<file path="config.mk">
export PLATFORM = asap7
export DESIGN_NAME = ibus_arbiter
export DESIGN_NICKNAME = d
export VERILOG_FILES = /design/src/rtl/ibus_pkg.sv /design/src/rtl/ibus_rd_tag_pipe.sv /design/src/rtl/ibus_arbiter.sv
export SDC_FILE = /design/constraint.sdc
export NUM_CORES = 1
export LEC_CHECK = 0
export BUFFER_PORTS_ARGS = -buffer_cell BUFx4_ASAP7_75t_R
export CAP_MARGIN = 5
export CORE_UTILIZATION = 40
export CORNER = BC
export DETAILED_ROUTE_END_ITERATION = 7
export GPL_TIMING_DRIVEN = 0
export PLACE_DENSITY = 0.94
export SLEW_MARGIN = 25
export SYNTH_ARGS = -nofsm -noshare
export SYNTH_HDL_FRONTEND = slang
export SYNTH_HIERARCHICAL = 1
export SYNTH_MINIMUM_KEEP_SIZE = 0
export SYNTH_SLANG_ARGS = --single-unit
</file>
<file path="constraint.sdc">
# times in ps, capacitances in fF
create_clock -name clk -period 305 [get_ports clk]
set_input_delay 45.75 -clock clk [delete_from_list [all_inputs] [get_ports clk]]
set_output_delay 45.75 -clock clk [all_outputs]
set_load 0.5 [all_outputs]
</file>
<file path="src/rtl/ibus_pkg.sv">
// Shared definitions for the two-master ibus arbiter: bus widths and
// ownership state encoding.
package ibus_pkg;

  localparam int IBUS_AW = 18;
  localparam int IBUS_DW = 16;

  typedef enum logic [1:0] {
    IDLE = 2'd0,
    OWN0 = 2'd1,
    OWN1 = 2'd2
  } arb_state_e;

  function automatic arb_state_e own_state(input logic id);
    return id ? OWN1 : OWN0;
  endfunction

endpackage

</file>
<file path="src/rtl/ibus_rd_tag_pipe.sv">
// RD_LAT-deep shift register of {valid, master id}; the tail entry lines up
// with the slave's read data for the read issued RD_LAT cycles earlier.
module ibus_rd_tag_pipe #(
  parameter int RD_LAT = 1
) (
  input  logic clk,
  input  logic rst,
  input  logic push,
  input  logic id,
  output logic tail_valid,
  output logic tail_id
);

  logic [RD_LAT-1:0] valid_q;
  logic [RD_LAT-1:0] valid_d;
  logic [RD_LAT-1:0] id_q;
  logic [RD_LAT-1:0] id_d;

  // shift every cycle; an idle cycle inserts an invalid entry
  always_comb begin
    valid_d    = '0;
    id_d       = '0;
    valid_d[0] = push;
    id_d[0]    = push & id;
    for (int i = 1; i < RD_LAT; i++) begin
      valid_d[i] = valid_q[i-1];
      id_d[i]    = id_q[i-1];
    end
  end

  // tag storage; reset drops every read in flight
  always_ff @(posedge clk or posedge rst) begin
    if (rst) begin
      valid_q <= '0;
      id_q    <= '0;
    end else begin
      valid_q <= valid_d;
      id_q    <= id_d;
    end
  end

  assign tail_valid = valid_q[RD_LAT-1];
  assign tail_id    = id_q[RD_LAT-1];

endmodule

</file>
<file path="src/rtl/ibus_arbiter.sv">
// Round-robin, burst-bounded arbiter letting two masters share the ibus;
// read data is routed back to the issuing master after the slave latency.
module ibus_arbiter
  import ibus_pkg::*;
#(
  parameter int RD_LAT    = 1,
  parameter int MAX_BURST = 8
) (
  input  logic               clk,
  input  logic               rst,
  input  logic               m0_req,
  input  logic               m0_we,
  input  logic [IBUS_AW-1:0] m0_adr,
  input  logic [IBUS_DW-1:0] m0_wdata,
  output logic               m0_gnt,
  output logic               m0_rvalid,
  output logic [IBUS_DW-1:0] m0_rdata,
  input  logic               m1_req,
  input  logic               m1_we,
  input  logic [IBUS_AW-1:0] m1_adr,
  input  logic [IBUS_DW-1:0] m1_wdata,
  output logic               m1_gnt,
  output logic               m1_rvalid,
  output logic [IBUS_DW-1:0] m1_rdata,
  output logic               ibus_ren,
  output logic [IBUS_AW-1:0] ibus_radr,
  input  logic [IBUS_DW-1:0] ibus_rdata,
  output logic               ibus_wen,
  output logic [IBUS_AW-1:0] ibus_wadr,
  output logic [IBUS_DW-1:0] ibus_wdata
);

  localparam logic [5:0] LAST_BEAT = 6'(MAX_BURST - 1);

  arb_state_e state_q, state_d;
  logic       rr_q, rr_d;
  logic [5:0] beat_cnt_q, beat_cnt_d;

  logic own_id_s;
  logic own_req_s;
  logic oth_req_s;
  logic rd_push_s;
  logic tail_valid_s;
  logic tail_id_s;

  assign own_id_s  = (state_q == OWN1);
  assign own_req_s = own_id_s ? m1_req : m0_req;
  assign oth_req_s = own_id_s ? m0_req : m1_req;

  // next-state, round-robin pointer and burst counter
  always_comb begin
    state_d    = state_q;
    rr_d       = rr_q;
    beat_cnt_d = beat_cnt_q;
    case (state_q)
      IDLE: begin
        beat_cnt_d = 6'd0;
        if (m0_req && m1_req) begin
          state_d = own_state(rr_q);
        end else if (m0_req) begin
          state_d = OWN0;
        end else if (m1_req) begin
          state_d = OWN1;
        end else begin
          state_d = IDLE;
        end
      end
      OWN0, OWN1: begin
        if (!own_req_s) begin
          // owner let go: hand straight over if the other side is waiting
          state_d    = oth_req_s ? own_state(~own_id_s) : IDLE;
          rr_d       = ~own_id_s;
          beat_cnt_d = 6'd0;
        end else if ((beat_cnt_q == LAST_BEAT) && oth_req_s) begin
          state_d    = own_state(~own_id_s);
          rr_d       = ~own_id_s;
          beat_cnt_d = 6'd0;
        end else if (beat_cnt_q != LAST_BEAT) begin
          beat_cnt_d = beat_cnt_q + 6'd1;
        end else begin
          beat_cnt_d = beat_cnt_q;
        end
      end
      default: begin
        state_d    = IDLE;
        beat_cnt_d = 6'd0;
      end
    endcase
  end

  // arbitration state registers
  always_ff @(posedge clk or posedge rst) begin
    if (rst) begin
      state_q    <= IDLE;
      rr_q       <= 1'b0;
      beat_cnt_q <= 6'd0;
    end else begin
      state_q    <= state_d;
      rr_q       <= rr_d;
      beat_cnt_q <= beat_cnt_d;
    end
  end

  assign m0_gnt = (state_q == OWN0) & m0_req;
  assign m1_gnt = (state_q == OWN1) & m1_req;

  // bus mux: everything reads zero when no beat is granted
  always_comb begin
    ibus_ren   = 1'b0;
    ibus_wen   = 1'b0;
    ibus_radr  = '0;
    ibus_wadr  = '0;
    ibus_wdata = '0;
    if (m0_gnt) begin
      ibus_ren   = ~m0_we;
      ibus_wen   = m0_we;
      ibus_radr  = m0_adr;
      ibus_wadr  = m0_adr;
      ibus_wdata = m0_wdata;
    end else if (m1_gnt) begin
      ibus_ren   = ~m1_we;
      ibus_wen   = m1_we;
      ibus_radr  = m1_adr;
      ibus_wadr  = m1_adr;
      ibus_wdata = m1_wdata;
    end else begin
      ibus_ren   = 1'b0;
      ibus_wen   = 1'b0;
    end
  end

  assign rd_push_s = (m0_gnt & ~m0_we) | (m1_gnt & ~m1_we);

  ibus_rd_tag_pipe #(
    .RD_LAT(RD_LAT)
  ) u_tag_pipe (
    .clk        (clk),
    .rst        (rst),
    .push       (rd_push_s),
    .id         (m1_gnt),
    .tail_valid (tail_valid_s),
    .tail_id    (tail_id_s)
  );

  assign m0_rvalid = tail_valid_s & ~tail_id_s;
  assign m1_rvalid = tail_valid_s & tail_id_s;
  assign m0_rdata  = m0_rvalid ? ibus_rdata : '0;
  assign m1_rdata  = m1_rvalid ? ibus_rdata : '0;

endmodule

</file>
# Word-level counts from Yosys, hierarchy flattened
# Cells that the tools add are included.
[word_totals] memories=0 latchBits=0 ff_bits=11 ram_bits=0 input_bits=90 rom_bits=0
[op_classes] n_addsub=1 reduce_logical=5 div_mod_pow=0 shift=0 n_mux=27 n_lt_le_gt_ge=0 n_bitwise=12 n_mul=0 n_eq_ne=7
[ops] cell="$mux 16" n=4
[ops] cell="$mux 18" n=2
[ops] cell="$mux 6" n=4
[ops] cell="$mux 2" n=8
[ops] cell="$mux 1" n=8
[ops] cell="$and 1x1->1" n=7
[ops] cell="$add 6x1->6 const B" n=1
[ops] cell="$eq 6x3->1 const B" n=1
[ops] cell="$ne 6x3->1 const B" n=1
[ops] cell="$ne 4x4->1 const B" n=1
[ops] cell="$not 1->1" n=4
[ops] cell="$pmux 2 s2" n=1
[ops] cell="$ne 3x3->1 const B" n=1
[ops] cell="$eq 2x1->1 const B" n=1
[ops] cell="$eq 2x2->1 const B" n=1
[ops] cell="$logic_and 1x1->1" n=2
[ops] cell="$logic_not 2->1" n=1
[ops] cell="$ne 2x1->1 const B" n=1
[ops] cell="$reduce_and 2->1" n=1
[ops] cell="$reduce_or 2->1" n=1
[ops] cell="$or 1x1->1" n=1

# Depth between registers and ports, before layout
# Gate-level depths: netlist of the first run.
[depth] depth_word=6 ltp_mapped=7 ltp_nobuf=4

# Cells and area by module
# The synthesis of the first run kept the hierarchy.
[modules_own_cells] module="ibus_arbiter" area_per_inst_um2=19.318 n_inst=1 cells_per_inst=159
[modules_own_cells] module="ibus_rd_tag_pipe" area_per_inst_um2=1.079 n_inst=1 cells_per_inst=7

# Least setup slack after synthesis of the first run
# Ideal clock, no wire load.
[synth_timing] kind="register -> output" from="register state_q[1]" to="output ibus_wadr[0]" n_path_buf=3 t_required_ps=259.2 stages_incl_launch_ff=7 path_slack_ps=106.7 arrival_time_ps=152.6 cell_sequence="DFFASRHQNx1 INVx1 AND3x1 BUFx4f BUFx4f AO22x1 BUFx2"
[synth_via] elab_chain_len=4 word_cells_on_any_way=6
[synth_lines] item="start, declared" line_no="ibus_arbiter.sv:35" source="arb_state_e state_q, state_d;"
[synth_lines] item="start signal, assigned" line_no="ibus_arbiter.sv:98" source="state_q <= state_d;"
[synth_lines] item="$eq 2x2->1" line_no="ibus_arbiter.sv:105" source="assign m1_gnt = (state_q == OWN1) & m1_req;"
[synth_lines] item="$and 1x1->1" line_no="ibus_arbiter.sv:105"
[synth_lines] item="$mux 18"
[synth_lines] item="$mux 18 (*)"
[synth_lines] item="end, declared" line_no="ibus_arbiter.sv:29" source="output logic [IBUS_AW-1:0] ibus_wadr,"
# Every way passes the cells marked *; elsewhere a longest branch is shown, timed or not.

# Final worst setup path of the first run
[layout_timing] from="register state_q[1]" to="output ibus_wadr[6]"
[layout_via] elab_chain_len=4 word_cells_on_any_way=6
[layout_lines] item="$eq 2x2->1" line_no="ibus_arbiter.sv:105"
[layout_lines] item="$and 1x1->1" line_no="ibus_arbiter.sv:105"
[layout_lines] item="$mux 18" line_no="ibus_arbiter.sv:120" source="end else if (m1_gnt) begin"
[layout_lines] item="$mux 18 (*)" line_no="ibus_arbiter.sv:114" source="if (m0_gnt) begin"
# Marked as above.

==> results of run 1 <==
==> path summary, 6_finish.rpt <==
check	start	cells after the start	slack (ps)	end
max reg2reg	beat_cnt_q[0]$_DFFE_PP0P_	4	130	beat_cnt_q[5]$_DFFE_PP0P_
min in group clk	m0_req	2	36	state_q[1]$_DFFE_PP0P_
min	rst	2	19	u_tag_pipe/tail_valid$_DFF_PP0_
max	state_q[1]$_DFFE_PP0P_	7	41	ibus_wadr[6]
min reg2reg	beat_cnt_q[4]$_DFFE_PP0P_	2	54	beat_cnt_q[4]$_DFFE_PP0P_
max in group asynchronous	rst	2	262	state_q[1]$_DFFE_PP0P_
==> cells in the mapped netlist <==
master / instances
NAND2x1: 3
AND3x1: 34
INVx4: 1
BUFx4f: 3
AND2x4: 1
TIEHIx1: 2
AOI21x1: 1
OR3x1: 3
NOR3x1: 1
AO22x1: 29
OA211x2: 1
AO22x2: 10
NAND3x2: 1
AND3x4: 1
OAI21x1: 1
NAND3x1: 1
BUFx3: 1
XNOR2x2: 1
AO32x1: 1
BUFx6f: 6
AOI211x1: 1
OA21x2: 5
INVx1: 10
AND4x2: 1
NOR2x1: 1
BUFx2: 23
XOR2x2: 1
AND2x2: 5
AND3x2: 4
NOR3x2: 1
DFFASRHQNx1: 11
AO21x1: 1
==> registers in the layout, indices dropped and copies added, names as in the netlist <==
name / flops
u_tag_pipe/tail_id: 1
rr_q: 1
state_q: 2
u_tag_pipe/tail_valid: 1
beat_cnt_q: 6
==> metal layers <==
layer | global-route usage | part of all wire
M2 | 0.212 | 0.31
M3 | 0.212 | 0.43
M4 | 0.0656 | 0.15
M5 | 0.0621 | 0.10
M6 | 0 | 0
M7 | 0 | 0
==> power groups by stage <==
| stage | sequential, uW | combinational, uW | clock, uW |
|---|---|---|---|
| 2_1_floorplan | 43.7 | 60.8 | 0 |
| 3_3_place_gp | 44.1 | 153 | 0 |
| 3_5_place_dp | 44.2 | 155 | 0 |
| 4_1_cts | 43.4 | 155 | 35.0 |
| 5_1_grt | 43.7 | 160 | 37.3 |
| 6_report | 43.4 | 155 | 34.8 |
==> area by class of cell <==
cell class / count / area, sq um
Sequential cell: 11 / 4.17
Tie cell: 11 / 0.481
Fill cell: 253 / 8.79
Clock buffer: 4 / 0.292
Multi-Input combinational cell: 109 / 12.6
Tap cell: 52 / 1.52
Inverter: 11 / 0.525
Timing Repair Buffer: 179 / 18.3
Buffer: 33 / 2.99
==> cells by family after synthesis <==
family,after synthesis,synth area share
other cells,2,0.00429
buf+inv,44,0.172
compound gates,50,0.319
simple gates,57,0.284
xor+xnor,2,0.0157
flops,11,0.204
==> stage by stage <==
step           hold slack [ps]  utilization  total power (uW)  cell area, sq um  std cells
3_3_place_gp              51.6        0.817               197              40.6        406
4_1_cts                   18.9        0.823               234              40.9        410
6_report                  18.9        0.823               233              40.9        410
5_1_grt                   17.8        0.823               241              40.9        410
2_1_floorplan             32.6            -               104              20.8        175
3_5_place_dp              52.7        0.817               199              40.6        406
==> worst register-to-register path, delay by kind of cell (launching register included) <==
kind | cells | stage delay, ps
and+or+nand+nor | 3 | 73
DFF | 1 | 63
xor gates and xnor gates | 1 | 26
==> tab_implementation.tex, run 1 <==
\begin{tabular}{lr}
\hline
Metric & Value \\
\hline
\multicolumn{2}{l}{\textbf{Status}} \\
\quad Outcome & completed \\
\multicolumn{2}{l}{\textbf{Cells and area}} \\
\quad Area growth from synthesis to final layout & 100\% \\
\quad Final nets & between 400 and 500 \\
\quad Share of final-layout standard cells stronger than drive strength 1 & 0.696 \\
\quad Commonest cells after routing, fill and taps aside & BUFx4 (179), AND3x1 (34), AO22x1 (29), BUFx2 (27) \\
\quad Commonest non-fill, non-tap cell in the layout & BUFx4 \\
\quad Diode insertion count for antenna repair & 0 \\
\multicolumn{2}{l}{\textbf{Setup path}} \\
\quad Required arrival time at the worst endpoint & between 200 and 300 ps \\
\quad Worst setup path category & reg2out \\
\quad Type of destination of the critical path & primary output \\
\quad CP max stage delay & 54 ps \\
\quad Highest-delay cell along the critical path & DFFASRHQNx1 \\
\quad Crit path max-delay family & buffers and inverters \\
\quad Most frequent cell on the critical path & BUFx4f \\
\quad Max FO, Critical Path & 10 \\
\quad Cell-by-cell trace of the critical path & INVx1 -> AND3x1 -> BUFx4f -> BUFx4f -> AO22x1 -> BUFx2 -> BUFx4 \\
\quad Startpoint Class & flop \\
\quad CP arrival & approximately 220 ps \\
\quad Buffers plus inverters on the worst setup path & 5 \\
\multicolumn{2}{l}{\textbf{Global route}} \\
\quad Wire length of the first global-routing pass & between 1000 and 1500 um \\
\quad Gr usage total & 0.112 \\
\quad Via count of the first global-routing pass & around 2.4k \\
\quad Overflow left after global routing & 0 \\
\quad Pin count of the biggest net entering global routing & 12 \\
\multicolumn{2}{l}{\textbf{CTS}} \\
\quad Post-CTS setup-driven buffer insertion count & 0 \\
\quad Max Buffers Root-to-Sink & 2 \\
\quad Sinks on Clock Net & 11 \\
\quad CTS tree & built \\
\quad Number of H-tree levels & 1 \\
\quad CTS Root Cell & BUFx2 \\
\quad Resize count post-CTS & 0 \\
\quad Number of buffers inserted for hold repair after clock tree synthesis & 0 \\
\quad Num CTS Buffers & 3 \\
\quad Clock latency on the worst-skew pair & approximately 29 ps \\
\quad Clock-pin slew on the worst setup and hold paths & between 10 and 15 ps \\
\multicolumn{2}{l}{\textbf{Drt}} \\
\quad Detailed-routed wire length on M4 & $\sim$120 um \\
\quad DRC & 0 \\
\quad Total wirelength of the detailed-routed design & between 700 and 800 um \\
\quad M3 wire len & 342 um \\
\quad Iter 0 DRT Violations & 19 \\
\quad Number of vias per cell & between 6 and 7 \\
\quad Wire length the detailed router placed on M2 & roughly 250 um \\
\quad Drt first pass iters & 4 \\
\quad Total via count in the routed design & 2526 \\
\quad Number of nets still failing antenna checks after routing & 0 \\
\quad Average wire length per cell after detail routing & $\sim$1.9 um \\
\multicolumn{2}{l}{\textbf{STA}} \\
\quad Count of endpoints failing hold in the final timing report & 0 \\
\quad Post-route clock skew & approximately 1.5 ps \\
\quad Worst slew margin & 0.833 \\
\quad Transition time at the pin with the least slew margin & 53.4 ps \\
\quad Final critical-path share of the clock period & 0.866 \\
\quad Final worst path period need & about 260 ps \\
\quad Count of final setup violators & 0 \\
\quad Max Slew Vio Count & 0 \\
\quad RSZ-0062 raised after global routing & false \\
\quad Peak clock frequency supported by timing & $\sim$3.8 GHz \\
\quad Setup slack of the critical path after layout & a little over 40 ps \\
\quad Setup TNS & 0 ps \\
\multicolumn{2}{l}{\textbf{Synth}} \\
\quad Post-synthesis sequential area ratio & 0.204 \\
\quad Instance count of the mapped netlist & roughly 170 \\
\quad Post-synth design cell area & just over 20 sq um \\
\quad Yosys Warn Count & 33 \\
\quad Synthesis-stage register bit count & 11 \\
\quad Distinct cells, synth & 32 \\
\quad Portion of synthesized cell area occupied by the leading cell type & 0.204 \\
\quad Top cells by area, synth & DFFASRHQNx1 (20\%), AO22x1 (19\%), AND3x1 (15\%), BUFx2 (8.2\%), AO22x2 (7.1\%) \\
\quad Post-Syn Area per Cell & approximately 0.12 sq um \\
\quad Dominant cell type by area after synthesis & DFFASRHQNx1 \\
\multicolumn{2}{l}{\textbf{Placement}} \\
\quad HPWL after detailed placement & 705 um \\
\quad GPL Wtd Cong & between 0.5 and 0.6 \\
\quad Number of buffers inserted by port buffering & between 150 and 200 \\
\quad Post-Place Worst Slack & around 77 ps \\
\multicolumn{2}{l}{\textbf{Floorplan}} \\
\quad DIE AREA & roughly 84 sq um \\
\quad Number of rows created at floorplan & 26 \\
\quad Width of the chip & around 9.1 um \\
\quad Die Ht & about 9.1 um \\
\quad Initial core utilization & 0.411 \\
\quad Standard cell core area & 49.7 sq um \\
\quad I/O Pins & 180 \\
\multicolumn{2}{l}{\textbf{Power and ir drop}} \\
\quad Combinational group share of total power & 0.664 \\
\quad Switching part of the total power & 0.298 \\
\quad Sw Pwr & between 60 and 70 uW \\
\quad Sequential cell fraction of total power & 0.186 \\
\quad Cell Pwr Density & 5700 nW/um\^{}2 \\
\quad Leakage power total & approximately 0.027 uW \\
\quad IR Drop Worst-Case VDD & roughly 1.4 mV \\
\quad Proportion of power drawn by the clock network & 0.149 \\
\quad Int Pwr & between 150 and 200 uW \\
\multicolumn{2}{l}{\textbf{Min path}} \\
\quad Type of the worst min-delay path & in2async \\
\multicolumn{2}{l}{\textbf{Job}} \\
\quad Max Cap Viol & 0 \\
\hline
\end{tabular}
(Power assumes the default switching activity.)
==> run 2, diff against run 1 <==
ABC_AREA = 1   (was unset)
ABC_CLOCK_PERIOD_IN_PS = 305   (was unset)
PLACE_DENSITY = 0.92   (was 0.94)
==> tab_implementation.tex, run 2 <==
\begin{tabular}{lr}
\hline
Metric & Value \\
\hline
\multicolumn{2}{l}{\textbf{STA}} \\
\quad Final worst path period need & 273 ps (+8.69 ps) \\
\quad Peak clock frequency supported by timing & 3.67 GHz (-3.2\%) \\
\quad RSZ-0062 raised after global routing & false \\
\quad Max Slew Vio Count & 0 (unchanged) \\
\quad Count of endpoints failing hold in the final timing report & 0 (unchanged) \\
\quad Post-route clock skew & 1.96 ps (+0.478 ps) \\
\quad Transition time at the pin with the least slew margin & 63.1 ps (+9.64 ps) \\
\quad Final critical-path share of the clock period & 0.894 (+0.0285) \\
\quad Setup TNS & 0 ps (unchanged) \\
\quad Final worst hold slack & 17.6 ps (-1.30 ps) \\
\quad Worst slew margin & 0.803 (-0.0301) \\
\quad Count of final setup violators & 0 (unchanged) \\
\multicolumn{2}{l}{\textbf{Cells and area}} \\
\quad Share of final-layout standard cells stronger than drive strength 1 & 0.627 (-0.0685) \\
\quad Final nets & 469 (+4.5\%) \\
\quad Diode insertion count for antenna repair & 0 (unchanged) \\
\quad Commonest non-fill, non-tap cell in the layout & BUFx4 \\
\quad Post-layout util & 0.816 (-0.00672) \\
\quad Most flops, register & beat\_cnt\_q \\
\quad Max reg flops & 6 (unchanged) \\
\quad Commonest cells after routing, fill and taps aside & BUFx4 (177), AND3x1 (35), AO32x1 (35), BUFx2 (34), INVx1 (12) \\
\quad Area growth from synthesis to final layout & 94.2\% \\
\quad Fill cell count & 293 (+16\%) \\
\quad Registers with the most flip-flops & beat\_cnt\_q: 6 flops, state\_q: 2 flops \\
\multicolumn{2}{l}{\textbf{Setup path}} \\
\quad Worst reg2reg path depth & 6 (+2) \\
\quad FF-to-FF End & beat\_cnt\_q[0]\$\_DFFE\_PP0P\_ \\
\quad R2r startpoint & state\_q[0]\$\_DFFE\_PP0P\_ \\
\quad Register-to-register setup slack & 126 ps (-4 ps) \\
\quad Required arrival time at the worst endpoint & 259 ps (about the same) \\
\quad Startpoint Class & flop \\
\quad Worst setup path category & reg2out \\
\quad Max FO, Critical Path & 10 (unchanged) \\
\quad CP arrival & 227 ps (+9 ps) \\
\quad Type of destination of the critical path & primary output \\
\multicolumn{2}{l}{\textbf{Synth}} \\
\quad Commonest register cell after synthesis & DFFASRHQNx1 \\
\quad Dominant combinational cell family by area after synthesis & simple AND/OR/NAND/NOR gates \\
\quad Simple logic cell fraction of the synthesized area & 0.308 (+0.0240) \\
\quad Async set or reset register ratio after synthesis & 1.00 (unchanged) \\
\quad Yosys Warn Count & 33 (unchanged) \\
\quad Commonest cells in the synthesized netlist & AND3x1 (35), AO32x1 (35), BUFx2 (30) \\
\quad Portion of synthesized cell area occupied by the leading cell type & 0.194 (-0.0105) \\
\quad Compound-gate portion of the synthesized area & 0.279 (-0.0402) \\
\quad Distinct cells, synth & 28 (-13\%) \\
\quad Xor and xnor fraction of the mapped netlist area & 0.0224 (+0.00665) \\
\quad Arithmetic-cell share of the synthesized area counting full adders, half adders and majority gates & 0 (unchanged) \\
\quad Post-Syn Area per Cell & 0.114 sq um (-6.9\%) \\
\quad Synthesis-stage register bit count & 11 (unchanged) \\
\quad Post-synthesis sequential area ratio & 0.194 (-0.0105) \\
\quad Dominant cell type by area after synthesis & DFFASRHQNx1 \\
\quad Instance count of the mapped netlist & 188 (+13\%) \\
\quad Top cells by area, synth & DFFASRHQNx1 (19\%), AO32x1 (19\%), AND3x1 (14\%), BUFx2 (10\%), OAI21x1 (5.4\%) \\
\quad Post-synth design cell area & 21.5 sq um (+5.4\%) \\
\multicolumn{2}{l}{\textbf{Power and ir drop}} \\
\quad Cell Pwr Density & 14000 nW/um\^{}2 (+150\%) \\
\quad IR Drop Worst-Case VDD & 3.68 mV (+170\%) \\
\quad Leakage power total & 0.0279 uW (+2.6\%) \\
\quad Sequential cell fraction of total power & 0.139 (-0.047) \\
\quad Sw Pwr & 231 uW (+230\%) \\
\quad Proportion of power drawn by the clock network & 0.061 (-0.088) \\
\quad Int Pwr & 352 uW (+120\%) \\
\quad Combinational group share of total power & 0.800 (+0.136) \\
\quad Switching part of the total power & 0.396 (+0.0984) \\
\multicolumn{2}{l}{\textbf{Global route}} \\
\quad Wire length of the first global-routing pass & 1370 um (+14\%) \\
\quad Via count of the first global-routing pass & 2680 (+13\%) \\
\quad Pin count of the biggest net entering global routing & 12 (unchanged) \\
\quad Gr usage total & 0.123 (+0.0108) \\
\quad Overflow left after global routing & 0 (unchanged) \\
\multicolumn{2}{l}{\textbf{CTS}} \\
\quad Resize count post-CTS & 0 (unchanged) \\
\quad Clock latency on the worst-skew pair & 30 ps (about the same) \\
\quad Clock-pin slew on the worst setup and hold paths & 15 ps (about the same) \\
\quad CTS tree & built \\
\quad Number of H-tree levels & 1 (unchanged) \\
\quad Num CTS Buffers & 3 (unchanged) \\
\quad CTS Root Cell & BUFx2 \\
\quad Sinks on Clock Net & 11 (unchanged) \\
\quad Max Buffers Root-to-Sink & 2 (unchanged) \\
\quad Number of buffers inserted for hold repair after clock tree synthesis & 0 (unchanged) \\
\quad Post-CTS setup-driven buffer insertion count & 0 (unchanged) \\
\multicolumn{2}{l}{\textbf{Floorplan}} \\
\quad Standard cell core area & 51.2 sq um (+3.1\%) \\
\quad DIE AREA & 87.1 sq um (+4.2\%) \\
\quad I/O Pins & 180 (unchanged) \\
\quad Initial core utilization & 0.420 (+0.00949) \\
\quad Number of rows created at floorplan & 26 (unchanged) \\
\quad Width of the chip & 9.33 um (+2.1\%) \\
\quad Die Ht & 9.33 um (+2.1\%) \\
\multicolumn{2}{l}{\textbf{Job}} \\
\quad Max Cap Viol & 0 (unchanged) \\
\multicolumn{2}{l}{\textbf{Drt}} \\
\quad Drt first pass iters & 4 (unchanged) \\
\quad Total wirelength of the detailed-routed design & 896 um (+14\%) \\
\quad Total via count in the routed design & 2729 (+8.0\%) \\
\quad Average wire length per cell after detail routing & 2.08 um (+8.6\%) \\
\quad Number of vias per cell & 6.35 (+3.0\%) \\
\quad DRC & 0 (unchanged) \\
\quad Number of nets still failing antenna checks after routing & 0 (unchanged) \\
\quad Iter 0 DRT Violations & 31 (+12) \\
\multicolumn{2}{l}{\textbf{Min path}} \\
\quad Type of the worst min-delay path & in2async \\
\multicolumn{2}{l}{\textbf{Placement}} \\
\quad Number of buffers inserted by port buffering & 177 (-1.1\%) \\
\quad GPL Wtd Cong & 0.591 (-0.14\%) \\
\quad HPWL after detailed placement & 806 um (+14\%) \\
\multicolumn{2}{l}{\textbf{Status}} \\
\quad Outcome & completed \\
\hline
\end{tabular}
## run 2: power by group through the flow
stage	clock network, uW	logic (uW)	registers (uW)
final	35.5	467	81.1
after global routing	37.5	484	82.2
after CTS	35.2	469	81.2
after detailed placement	0	468	82.3
after global placement	0	463	81.7
after floorplan	0	259	80.1
## run 2: logic make-up (layout without fill, tap and decap cells)
| family | Yosys count | after routing |
|---|---|---|
| other | 2 | 11 |
| buffers and inverters | 54 | 235 |
| and+or+nand+nor | 66 | 66 |
| AOI/OAI and AO/OA | 52 | 52 |
| xor gates and xnor gates | 3 | 3 |
| DFF | 11 | 11 |
## run 2: how the worst max path moves through the flow
| stage | from | slack [ps] | end | cells after the start |
|---|---|---|---|---|
| 6_report | state_q[0]$_DFFE_PP0P_ | 32 | ibus_wadr[7] | 7 |
| 5_1_grt | state_q[0]$_DFFE_PP0P_ | 26 | ibus_wadr[10] | 7 |
| 4_1_cts | state_q[0]$_DFFE_PP0P_ | 34 | ibus_wadr[9] | 7 |
| 3_5_place_dp | state_q[0]$_DFFE_PP0P_ | 68 | ibus_wadr[10] | 7 |
| 3_3_place_gp | state_q[0]$_DFFE_PP0P_ | 68 | ibus_wadr[9] | 7 |
| 2_1_floorplan | state_q[0]$_DFFE_PP0P_ | 94 | ibus_wadr[0] | 6 |
## run 2: metrics by stage
step | power [uW] | setup WS [ps] | instance area, sq um | cells
after detailed placement | 550 | 67.8 | 41.5 | 426
after global placement | 545 | 68.1 | 41.5 | 426
after floorplan | 339 | 93.7 | 21.9 | 197
final | 584 | 32.2 | 41.8 | 430
after global routing | 604 | 26.2 | 41.8 | 430
after CTS | 585 | 33.6 | 41.8 | 430
## run 2: final cells by class
class / count / area [sq um] / share of cell area
tie cells: 11 / 0.481 / 0.0115
flip-flops and latches: 11 / 4.17 / 0.0998
multi-input cells: 121 / 13.1 / 0.314
plain buffers: 38 / 3.32 / 0.0796
repair buffers: 177 / 18.1 / 0.432
inverters: 16 / 0.816 / 0.0195
clock buffers: 4 / 0.292 / 0.00698
well taps: 52 / 1.52 / 0.0363
## run 2: worst max-delay path: stages (launching register included)
cell         delay (ps)
DFFASRHQNx1          67
NAND3x2              30
INVx2                 9
BUFx6f               17
BUFx6f               15
AO32x1               25
BUFx2                15
BUFx4                17
## run 2: per-layer routing
layer	up-vias	GRT usage	routed length (um)
M3	253	0.230	395
M5	0	0.0636	80
M2	1354	0.244	291
M1	1037	-	-
M7	-	0	0
M6	0	0	0
M4	85	0.0684	129
==> run 3, diff against run 2 <==
PLACE_DENSITY = 0.93   (was 0.92)
SYNTH_HIERARCHICAL = unset   (was 1)
SYNTH_MINIMUM_KEEP_SIZE = unset   (was 0)
==> tab_implementation.tex, run 3 <==
\begin{tabular}{lr}
\hline
Metric & Value \\
\hline
\multicolumn{2}{l}{\textbf{Global route}} \\
\quad Pin count of the biggest net entering global routing & 12 (unchanged) \\
\quad Gr usage total & 0.124 (+0.00151) \\
\quad Overflow left after global routing & 0 (unchanged) \\
\quad Via count of the first global-routing pass & 2660 (-0.75\%) \\
\quad Wire length of the first global-routing pass & 1350 um (-1.5\%) \\
\multicolumn{2}{l}{\textbf{CTS}} \\
\quad Num CTS Buffers & 3 (unchanged) \\
\quad Clock latency on the worst-skew pair & 30 ps (about the same) \\
\quad Clock-pin slew on the worst setup and hold paths & 15 ps (about the same) \\
\quad Number of buffers inserted for hold repair after clock tree synthesis & 0 (unchanged) \\
\quad Post-CTS setup-driven buffer insertion count & 0 (unchanged) \\
\quad Resize count post-CTS & 0 (unchanged) \\
\quad Sinks on Clock Net & 11 (unchanged) \\
\quad CTS tree & built \\
\quad CTS Root Cell & BUFx2 \\
\quad Max Buffers Root-to-Sink & 2 (unchanged) \\
\quad Number of H-tree levels & 1 (unchanged) \\
\multicolumn{2}{l}{\textbf{Floorplan}} \\
\quad Initial core utilization & 0.412 (-0.00786) \\
\quad Die Ht & 9.21 um (-1.3\%) \\
\quad Width of the chip & 9.21 um (-1.3\%) \\
\quad Number of rows created at floorplan & 26 (unchanged) \\
\quad I/O Pins & 180 (unchanged) \\
\quad Standard cell core area & 50.4 sq um (-1.5\%) \\
\quad DIE AREA & 84.8 sq um (-2.6\%) \\
\multicolumn{2}{l}{\textbf{Cells and area}} \\
\quad Share of final-layout standard cells stronger than drive strength 1 & 0.677 (+0.0496) \\
\quad Commonest non-fill, non-tap cell in the layout & BUFx4 \\
\quad Diode insertion count for antenna repair & 0 (unchanged) \\
\quad Final instance area & 41.2 sq um (-1.4\%) \\
\quad Max reg flops & 6 (unchanged) \\
\quad Commonest cells after routing, fill and taps aside & BUFx4 (178), AO32x1 (34), BUFx2 (32), AND2x2 (18), AND3x1 (18) \\
\quad Registers with the most flip-flops & beat\_cnt\_q: 6 flops, state\_q: 2 flops \\
\quad Area growth from synthesis to final layout & 98.2\% \\
\quad Final nets & 462 (-1.5\%) \\
\quad Most flops, register & beat\_cnt\_q \\
\multicolumn{2}{l}{\textbf{STA}} \\
\quad Count of endpoints failing hold in the final timing report & 0 (unchanged) \\
\quad Final worst path period need & 267 ps (-5.66 ps) \\
\quad Final critical-path share of the clock period & 0.876 (-0.0186) \\
\quad Final worst hold slack & 28.3 ps (+10.7 ps) \\
\quad Peak clock frequency supported by timing & 3.74 GHz (+2.1\%) \\
\quad Max Slew Vio Count & 0 (unchanged) \\
\quad Setup slack of the critical path after layout & 37.9 ps (+5.66 ps) \\
\quad Worst slew margin & 0.785 (-0.0184) \\
\quad Transition time at the pin with the least slew margin & 68.9 ps (+5.88 ps) \\
\quad Setup TNS & 0 ps (unchanged) \\
\quad RSZ-0062 raised after global routing & false \\
\quad Post-route clock skew & 1.52 ps (-0.439 ps) \\
\quad Count of final setup violators & 0 (unchanged) \\
\multicolumn{2}{l}{\textbf{Power and ir drop}} \\
\quad Leakage power total & 0.0278 uW (-0.40\%) \\
\quad Proportion of power drawn by the clock network & 0.062 (about the same) \\
\quad IR Drop Worst-Case VDD & 3.37 mV (-8.5\%) \\
\quad Combinational group share of total power & 0.808 (+0.008) \\
\quad Sequential cell fraction of total power & 0.130 (-0.009) \\
\quad Switching part of the total power & 0.397 (+0.000777) \\
\quad Int Pwr & 348 uW (-1.4\%) \\
\quad Sw Pwr & 229 uW (-1.0\%) \\
\quad Cell Pwr Density & 14000 nW/um\^{}2 (+0.12\%) \\
\multicolumn{2}{l}{\textbf{Synth}} \\
\quad Post-Syn Area per Cell & 0.116 sq um (+1.5\%) \\
\quad Dominant cell type by area after synthesis & DFFASRHQNx1 \\
\quad Count leader, synth & AO32x1 \\
\quad Async set or reset register ratio after synthesis & 1.00 (unchanged) \\
\quad Top cells by area, synth & DFFASRHQNx1 (20\%), AO32x1 (19\%), BUFx2 (9.8\%), AND2x2 (7.6\%), AND3x1 (7.6\%) \\
\quad Instance count of the mapped netlist & 179 (-4.8\%) \\
\quad Synthesis-stage register bit count & 11 (unchanged) \\
\quad Commonest cells in the synthesized netlist & AO32x1 (34), BUFx2 (28), AND2x2 (18), AND3x1 (18) \\
\quad Distinct cells, synth & 27 (-3.6\%) \\
\quad Commonest register cell after synthesis & DFFASRHQNx1 \\
\quad Post-synth design cell area & 20.8 sq um (-3.3\%) \\
\quad Post-synthesis sequential area ratio & 0.201 (+0.00666) \\
\quad Yosys Warn Count & 1 (-97\%) \\
\quad Portion of synthesized cell area occupied by the leading cell type & 0.201 (+0.00666) \\
\multicolumn{2}{l}{\textbf{Placement}} \\
\quad Number of buffers inserted by port buffering & 178 (+0.56\%) \\
\quad GPL Wtd Cong & 0.601 (+1.8\%) \\
\quad HPWL after detailed placement & 797 um (-1.1\%) \\
\quad Instance area at placement & 40.9 sq um (-1.4\%) \\
\quad Post-Place Worst Slack & 73.8 ps (+5.94 ps) \\
\multicolumn{2}{l}{\textbf{Drt}} \\
\quad Number of nets still failing antenna checks after routing & 0 (unchanged) \\
\quad Total wirelength of the detailed-routed design & 891 um (-0.56\%) \\
\quad Drt first pass iters & 4 (unchanged) \\
\quad Average wire length per cell after detail routing & 2.11 um (+1.1\%) \\
\quad Number of vias per cell & 6.34 (about the same) \\
\quad Iter 0 DRT Violations & 49 (+58\%) \\
\quad DRC & 0 (unchanged) \\
\quad Total via count in the routed design & 2683 (-1.7\%) \\
\multicolumn{2}{l}{\textbf{Setup path}} \\
\quad CP arrival & 221 ps (-6 ps) \\
\quad Startpoint Class & flop \\
\quad Max FO, Critical Path & 10 (unchanged) \\
\quad Worst setup path category & reg2out \\
\quad Required arrival time at the worst endpoint & 259 ps (about the same) \\
\quad Type of destination of the critical path & primary output \\
\multicolumn{2}{l}{\textbf{Status}} \\
\quad Outcome & completed \\
\multicolumn{2}{l}{\textbf{Job}} \\
\quad Max Cap Viol & 0 (unchanged) \\
\multicolumn{2}{l}{\textbf{Min path}} \\
\quad Type of the worst min-delay path & in2reg \\
\hline
\end{tabular}
==> run 3: cell families (layout without fill, tap and decap cells) <==
kind of cell	after synthesis	in the layout	synth area share
other	1	11	0.00210
XOR/XNOR	2	2	0.0154
AO/OA/AOI/OAI	51	51	0.281
flip-flops	11	11	0.201
AND/OR/NAND/NOR	67	67	0.333
buffers and inverters	47	229	0.168
==> run 3: metal layers <==
layer,vias up,global-route usage,routed length (um)
M7,-,0,0
M6,0,0.00308,1
M5,2,0.0705,87
M4,98,0.0756,135
M3,273,0.228,385
M2,1307,0.239,280
M1,1003,-,-
==> run 3: critical path: stages (launching register included) <==
cell,delay (ps)
DFFASRHQNx1,59
INVx4,17
NOR2x2,14
BUFx6f,18
BUFx3,20
AO32x1,28
BUFx2,15
BUFx4,17
==> run 3: layout make-up <==
type                       instances  area [sq um]
buffer                            35          2.86
clock buffer                       4         0.292
fill                             263          9.21
inverter                          12         0.642
multi-input combinational        120          13.1
sequential                        11          4.17
tap                               52          1.52
tie                               11         0.481
timing repair buffer             178          18.2
==> run 3: power by group through the flow <==
stage / Clock, uW / Combinational, uW / Sequential, uW
detailed placement: 0 / 465 / 76.3
global placement: 0 / 460 / 76.1
floorplan: 0 / 255 / 75.0
global route: 38.1 / 483 / 76.2
CTS: 35.6 / 466 / 75.2
finish: 35.7 / 466 / 75.1
==> run 3: final timing paths <==
kind	depth (start not counted)	slack, ps	end	start
worst max-delay path	7	38	ibus_wadr[16]	state_q[1]$_DFFE_PP0P_
worst min-delay path	2	28	u_tag_pipe.tail_id$_DFF_PP0_	m1_we
worst max register to register	5	135	beat_cnt_q[5]$_DFFE_PP0P_	beat_cnt_q[0]$_DFFE_PP0P_
worst min register to register	1	43	rr_q$_DFFE_PP0P_	rr_q$_DFFE_PP0P_
max in group asynchronous	2	258	beat_cnt_q[1]$_DFFE_PP0P_	rst
min in group asynchronous	2	34	u_tag_pipe.tail_valid$_DFF_PP0_	rst
==> run 3: stage by stage <==
stage	util	total power, uW	instances
6_report	0.817	576	423
5_1_grt	0.817	597	423
4_1_cts	0.817	577	423
3_5_place_dp	0.811	542	419
3_3_place_gp	0.811	536	419
2_1_floorplan	-	330	189
